<file path="src/rtl/rs_syndrome_check_stream.sv">
// Streaming Reed-Solomon syndrome checker over GF(2^8). It folds each input beat into
// S_j = c(alpha^j) with a Horner update and keeps saturating frame/error statistics.
module rs_syndrome_check_stream #(
    parameter int         N_SYMS    = 10,
    parameter int         NSYM      = 2,
    parameter int         BEAT_SYMS = 2,
    parameter logic [8:0] PRIM_POLY = 9'h15F,
    parameter int         CNT_W     = 16
) (
    input  logic                   clk,
    input  logic                   rst_n,
    input  logic                   clear_in,
    input  logic                   in_valid,
    output logic                   in_ready,
    input  logic [BEAT_SYMS*8-1:0] in_data,
    input  logic                   in_last,
    output logic                   out_valid,
    input  logic                   out_ready,
    output logic [NSYM*8-1:0]      syndrome_out,
    output logic                   error_flag_out,
    output logic                   frame_err_out,
    output logic [CNT_W-1:0]       err_cnt_out,
    output logic [CNT_W-1:0]       cw_cnt_out
);
    // state | meaning
    // ACCUM | collecting beats of the current codeword
    // HOLD  | result presented, waiting for out_ready

    localparam int BEATS = N_SYMS / BEAT_SYMS;
    localparam int BC_W  = $clog2(BEATS + 1);

    if ((N_SYMS % BEAT_SYMS) != 0) begin : g_bad_beat
        $error("N_SYMS must be a multiple of BEAT_SYMS");
    end

    typedef enum logic {ACCUM, HOLD} state_t;

    function automatic logic [7:0] gf_mul(input logic [7:0] a, input logic [7:0] b);
        logic [7:0] p;
        logic [7:0] x;
        p = '0;
        x = a;
        for (int i = 0; i < 8; i++) begin
            if (b[i]) p = p ^ x;
            x = x[7] ? ({x[6:0], 1'b0} ^ PRIM_POLY[7:0]) : {x[6:0], 1'b0};
        end
        return p;
    endfunction

    function automatic logic [7:0] gf_pow2(input int e);
        logic [7:0] r;
        r = 8'h01;
        for (int i = 0; i < e; i++) r = gf_mul(r, 8'h02);
        return r;
    endfunction

    state_t            state_q, state_nxt;
    logic [7:0]        syn_q   [NSYM];
    logic [7:0]        syn_nxt [NSYM];
    logic [NSYM*8-1:0] syn_pack;
    logic [BC_W-1:0]   beat_cnt, beat_inc;
    logic              accept, out_hs, frame_end, frame_err_nxt;

    assign out_valid     = (state_q == HOLD);
    assign in_ready      = rst_n & ((state_q == ACCUM) | out_ready);
    assign accept        = in_valid & in_ready;
    assign out_hs        = out_valid & out_ready;
    assign beat_inc      = beat_cnt + BC_W'(1);
    assign frame_end     = accept & (in_last | (beat_inc == BC_W'(BEATS)));
    assign frame_err_nxt = in_last ? (beat_inc != BC_W'(BEATS)) : (beat_inc == BC_W'(BEATS));

    // Symbol-by-symbol Horner: equivalent to S*alpha^(j*B) ^ sum d_k*alpha^(j*(B-1-k)).
    always_comb begin
        logic [7:0] acc_v;
        acc_v    = '0;
        syn_pack = '0;
        for (int j = 0; j < NSYM; j++) begin
            acc_v = syn_q[j];
            for (int k = 0; k < BEAT_SYMS; k++) begin
                acc_v = gf_mul(acc_v, gf_pow2(j + 1)) ^ in_data[(BEAT_SYMS-k)*8-1 -: 8];
            end
            syn_nxt[j] = acc_v;
            syn_pack[(NSYM-1-j)*8 +: 8] = acc_v;
        end
    end

    always_comb begin
        state_nxt = state_q;
        case (state_q)
            ACCUM:   if (frame_end) state_nxt = HOLD;
            HOLD:    if (out_hs && !frame_end) state_nxt = ACCUM;
            default: state_nxt = ACCUM;
        endcase
    end

    always_ff @(posedge clk) begin
        if (!rst_n) begin
            state_q        <= ACCUM;
            beat_cnt       <= '0;
            syndrome_out   <= '0;
            error_flag_out <= 1'b0;
            frame_err_out  <= 1'b0;
            for (int j = 0; j < NSYM; j++) syn_q[j] <= '0;
        end else begin
            state_q <= state_nxt;
            if (frame_end) begin
                beat_cnt       <= '0;
                syndrome_out   <= syn_pack;
                error_flag_out <= |syn_pack;
                frame_err_out  <= frame_err_nxt;
                for (int j = 0; j < NSYM; j++) syn_q[j] <= '0;
            end else if (accept) begin
                beat_cnt <= beat_inc;
                for (int j = 0; j < NSYM; j++) syn_q[j] <= syn_nxt[j];
            end
        end
    end

    // Statistics count delivered results; clear wins over a coincident handshake.
    always_ff @(posedge clk) begin
        if (!rst_n || clear_in) begin
            cw_cnt_out  <= '0;
            err_cnt_out <= '0;
        end else if (out_hs) begin
            if (cw_cnt_out != '1) cw_cnt_out <= cw_cnt_out + CNT_W'(1);
            if (error_flag_out && (err_cnt_out != '1)) err_cnt_out <= err_cnt_out + CNT_W'(1);
        end
    end

endmodule

</file>
<file path="config.mk">
export PLATFORM = asap7
export DESIGN_NAME = rs_syndrome_check_stream
export DESIGN_NICKNAME = d
export VERILOG_FILES = /design/src/rtl/rs_syndrome_check_stream.sv
export SDC_FILE = /design/constraint.sdc
export NUM_CORES = 1
export LEC_CHECK = 0
export ABC_AREA = 0
export BUFFER_PORTS_ARGS = -buffer_cell BUFx2_ASAP7_75t_R
export CAP_MARGIN = 5
export CORE_ASPECT_RATIO = 0.6
export CORE_MARGIN = 2
export CORE_UTILIZATION = 27
export CORNER = WC
export DETAILED_ROUTE_END_ITERATION = 10
export PLACE_DENSITY = 0.54
export SYNTH_ARGS = -nofsm -noshare
export SYNTH_HDL_FRONTEND = slang
export SYNTH_SLANG_ARGS = --single-unit
export TNS_END_PERCENT = 100
</file>
<file path="constraint.sdc">
# times in ps, capacitances in fF
create_clock -name clk -period 430 [get_ports clk]
set_input_delay 43 -clock clk [delete_from_list [all_inputs] [get_ports clk]]
set_output_delay 43 -clock clk [all_outputs]
set_load 0.5 [all_outputs]
</file>
Yosys cells after proc, flatten, opt, wreduce, memory -nomap -nowiden
Memories as Yosys holds them, arrays and structs flattened.
Index checks and enable logic that the tools add are counted.
- logic and storage cells: 67
- RAM bits: 16
- memories: 1
- bits of input ports: 22
- register bits after elaboration: 54
- output and inout bits: 52
- memories (memory ; depth ; bits a word ; rd ports ; clocked after Yosys merged registers in ; wr ports ; line ; source):
    syn_q ; 2 ; 8 ; 2 ; 0 ; 2 ; 58 ; logic [7:0] syn_q [NSYM];
- $add $sub $neg: 3
- bitwise gates (word level): 22
- multiplexer cells: 21
- eq/ne operators: 4
- reductions and logical operators: 9
- operator list (operator ; number):
    7-bit 2-to-1 mux ; 6
    6-bit NOT ; 6
    16-bit by 1-bit adder with 16-bit output, second input constant ; 2
    8-bit 2-to-1 mux ; 4
    16-bit inequality test, second input constant ; 2
    8-bit XOR ; 4
    16-bit OR reduction ; 1
    1-bit 2-to-1 mux ; 10
    1-bit OR ; 6
    1-bit bitwise AND ; 4
    2-bit AND reduction ; 2
    3-bit by 1-bit adder with 3-bit output, second input constant ; 1
    3-bit equality test, second input constant ; 1
    3-bit inequality test, second input constant ; 1
    1-bit logical AND ; 2
    1-bit logical NOT ; 2
    1-bit NOT ; 2
    1-bit one-hot mux with 2 select lines ; 1
    2-bit OR reduction ; 1
    1-bit logical OR ; 1

Longest topological paths before layout
- depth in word-level cells: 11
- mapped depth: 8
- gate-level depth less buffers: 6

Least setup slack after synthesis
No wires, ideal clock.
- path type: register to register
- start point: register err_cnt_out[0]
- end point: register err_cnt_out[12]
- required time: 403.2 ps
- stages on the path, launching flop included: 9
- library setup time: 26.8 ps
- data arrival time: 424.7 ps
- clock period less this slack: 451.5 ps
- path buffers: 2
- slack: -21.5 ps
- cell sequence: DFFHQNx1 > BUFx6f > OR4x1 > OR2x2 > OR4x1 > OR4x1 > INVx1 > OA211x2 > BUFx6f
- longest elaborated chain between the ends: 3
- elaborated cells on any way between the ends: 4
- classes of those cells: add/sub (1); eq/ne (1); reduce/logical (2)
- RTL lines (element ; line ; source):
    start, declared ; 22 ; output logic [CNT_W-1:0] err_cnt_out,
    start signal, assigned ; 126 ; if (error_flag_out && (err_cnt_out != '1)) err_cnt_out <= err_cnt_out + CNT_W'(1);
    branches (longest 3 deep; another with 16-bit by 1-bit adder with 16-bit output) ; -- ;
Several ways; the timed one is not identified.
A chain may end at the register's enable or synchronous reset.

==> impl_metrics.ini <==
[worst_setup_path]
endpoint = error_flag_out
crit_family = XOR/XNOR gates
setup.worst_path.end_class = register
crit_path_max_incr_delay_ps = 89
arrival_ps = 509
start_kind = register
reg2reg_depth = 6
crit_chain = XOR2x2 > XOR2x2 > XNOR2x2 > OR4x1 > OR4x1 > OA21x2
reg2reg_slack_ps = 10
critPathSlowestCell = DFFHQNx1
crit_buf_inv = 0
required_ps = 519
critPathKind = reg2reg
timing.rr.start = syn_q[0][6]
cp_max_fo = 3
worstSetupPathDepth = 6
startpoint = syn_q[0][6]
reg2reg_to = error_flag_out

[synthesis]
synth_xor_area_frac = 0.169
syn_area_um2 = 53.2
seq_area_frac_synth = 0.384
yosys.area_share.simple = 0.193
synth_ff_type = DFFHQNx1
syn_avg_cell_area_um2 = 0.132
synth_cell_types = 29
async_reset_ff_frac = 0
syn-instance-count = 404
synth-seq-cells = 70
synth_adder_area_share = 0
yosys_warnings = 1
synth_comb_area_leader = simple AND/OR/NAND/NOR gates
syn-num-nets = 426
synth_compound_area_frac = 0.160

[timing]
relSlewSlack = 0.468
max_freq_ghz = 2.38
max_slew.worst_pin.slew_ps = 170
fin_setup_tns_ps = 0
grt_setup_unrepaired = no
setup_viol = 0
period_needed_ps = 420
drv_slew = 0
fin_crit_sh = 0.976
hold_viol_final = 0
fin_skew_ps = 7.16

[cells_and_area]
stdcell_count = 587
regArea_um2 = 20.4
fillers = 898
antennaDiodeCount = 0
multi_input_area_um2 = 27.7
final_common_cell = BUFx2
drive_above_1_share = 0.424
layout.nets = 526
syn2layout_area_growth_pct = 21.9
final_cell_mix = BUFx2, INVx1, DFFHQNx1

[route]
vias_per_cell = 6.43
dr.pass1.iters = 3
wl_per_cell_um = 2.09
ant_nets = 0
wirelength_um = 1230
vias = 3773
drc = 0
drt_iter0_drc = 95

[global_routing]
grt_pass1_vias = 3562
grt_max_degree = 30
grtUsageTotal = 0.0457
grt_pass1_wl_um = 1920
grt.overflow.total = 0

[clock_tree]
htreeDepth = 3
numCtsBuffers = 9
clk_pin_slew_worst_paths_ps = 38
clockRootBuffer = BUFx4
cts_tree = built
clock-sinks = 70
ctsLongestPathBuffers = 2
clk_latency_ps = 93

[power]
power.internal_w = 0.000320
p_leak_nw = 846
irDropWorstVdd_v = 0.00240
swShare = 0.265
powerDensity_nw_per_um2 = 6730
switchingPower_w = 0.000116
p_comb_frac = 0.248
total_power_w = 0.000436
power_frac_clock = 0.358
p_seq_frac = 0.394

[flow_run]
cap_violations = 0

[outcome]
outcome = finished, final reports clean

[min_path]
hold_class = in2reg

[floorplan]
rows = 39
die_h_um = 14.9
ioPinCount = 74
coreArea_um2 = 190
initial_core_util = 0.280
die_x_um = 22.1
die_area_um2 = 329

[placement]
gp_congestion = 0.547
dp_hpwl_um = 991
place_inst = 567
io_buffers = 73
[sequential cells by signal, indices dropped and copies added, names as in the netlist]
signal and flops:
cw_cnt_out 16, err_cnt_out 16, syn_q 16, syndrome_out 16
beat_cnt 3, error_flag_out 1, frame_err_out 1, out_valid 1
[worst min-delay path, delay by kind of cell]
kind / cells / cell delay, ps
AO/OA/AOI/OAI: 1 / 20
AND/OR/NAND/NOR: 1 / 32
buffers and inverters: 2 / 31
[synthesized netlist by cell type, types with 2 or more instances]
library cell | count | area, um^2
NOR3x1 | 3 | 0.481
OR4x1 | 11 | 1.12
AO31x2 | 2 | 0.467
DFFHQNx1 | 70 | 20.4
INVx1 | 73 | 3.19
BUFx6f | 2 | 0.292
OR3x1 | 22 | 1.92
AO21x1 | 17 | 1.49
OR2x2 | 3 | 0.262
OA211x2 | 8 | 0.933
OAI21x1 | 15 | 1.75
AND3x1 | 33 | 2.89
NOR2x1 | 4 | 0.350
OA21x2 | 9 | 0.919
NAND2x1 | 17 | 1.49
AND2x2 | 8 | 0.700
XNOR2x2 | 49 | 7.86
BUFx2 | 19 | 1.39
AND4x1 | 2 | 0.204
XOR2x2 | 7 | 1.12
OAI22x1 | 16 | 2.33
AOI21x1 | 4 | 0.467
OR5x1 | 4 | 0.467
[logic make-up after synthesis]
family / count (synthesis)
AND/OR/NAND/NOR: 110
buffers and inverters: 96
AO/OA/AOI/OAI: 72
flip-flops: 70
XOR/XNOR: 56
[layer usage]
layer | part of all wire | wire length, um | up-vias | global-route usage
M7 | 0 | 0 | - | 0
M6 | 0 | 0 | 0 | 0
M5 | 0.043 | 53 | 0 | 0.0150
M4 | 0.063 | 78 | 61 | 0.0192
M3 | 0.43 | 530 | 147 | 0.0800
M2 | 0.46 | 566 | 2047 | 0.110
M1 | - | - | 1518 | -
[final cells by class]
| class | instances | area share |
|---|---|---|
| flip-flops and latches | 70 | 0.315 |
| clock inverters | 2 | 0.00675 |
| multi-input cells | 238 | 0.428 |
| clock buffers | 14 | 0.0387 |
| inverters | 74 | 0.0502 |
| repair buffers | 111 | 0.126 |
| well taps | 78 | 0.0351 |
[power groups by stage]
stage | clock, W | combinational [W] | sequential, W
4_1_cts | 0.000158 | 0.000108 | 0.000172
6_report | 0.000156 | 0.000108 | 0.000172
2_1_floorplan | 0 | 0.0000831 | 0.000178
5_1_grt | 0.000163 | 0.000114 | 0.000172
3_3_place_gp | 0 | 0.000107 | 0.000179
3_5_place_dp | 0 | 0.000107 | 0.000179
[timing repair]
action | in CTS | in global routing
setup buffers | 0 | 3
hold buffers | 1 | 0
endpoints found under the setup margin | 0 | 1
gates resized for setup | 0 | 0
endpoints found under the hold margin | 1 | 0
[stage by stage]
step	setup slack, ps	hold WS (ps)	area (um^2)	utilization
after floorplan	-21.5	55.8	53.2	-
after global placement	12.5	78.6	61.6	0.324
after detailed placement	10.9	79.7	61.6	0.324
after CTS	2.50	9.01	64.6	0.340
after global routing	0.288	10.4	64.8	0.341
final	10.4	9.90	64.8	0.341
[worst min-delay path by stage]
stage	endpoint	cells after the start	slack (ps)	startpoint
5_1_grt	cw_cnt_out[15]	4	10	clear_in
6_report	cw_cnt_out[15]	4	10	clear_in
3_5_place_dp	err_cnt_out[15]	1	80	err_cnt_out[15]
3_3_place_gp	err_cnt_out[15]	1	79	err_cnt_out[15]
2_1_floorplan	out_valid	2	56	out_ready
4_1_cts	cw_cnt_out[15]	4	9	clear_in
Power figures use the tool's default switching activity.
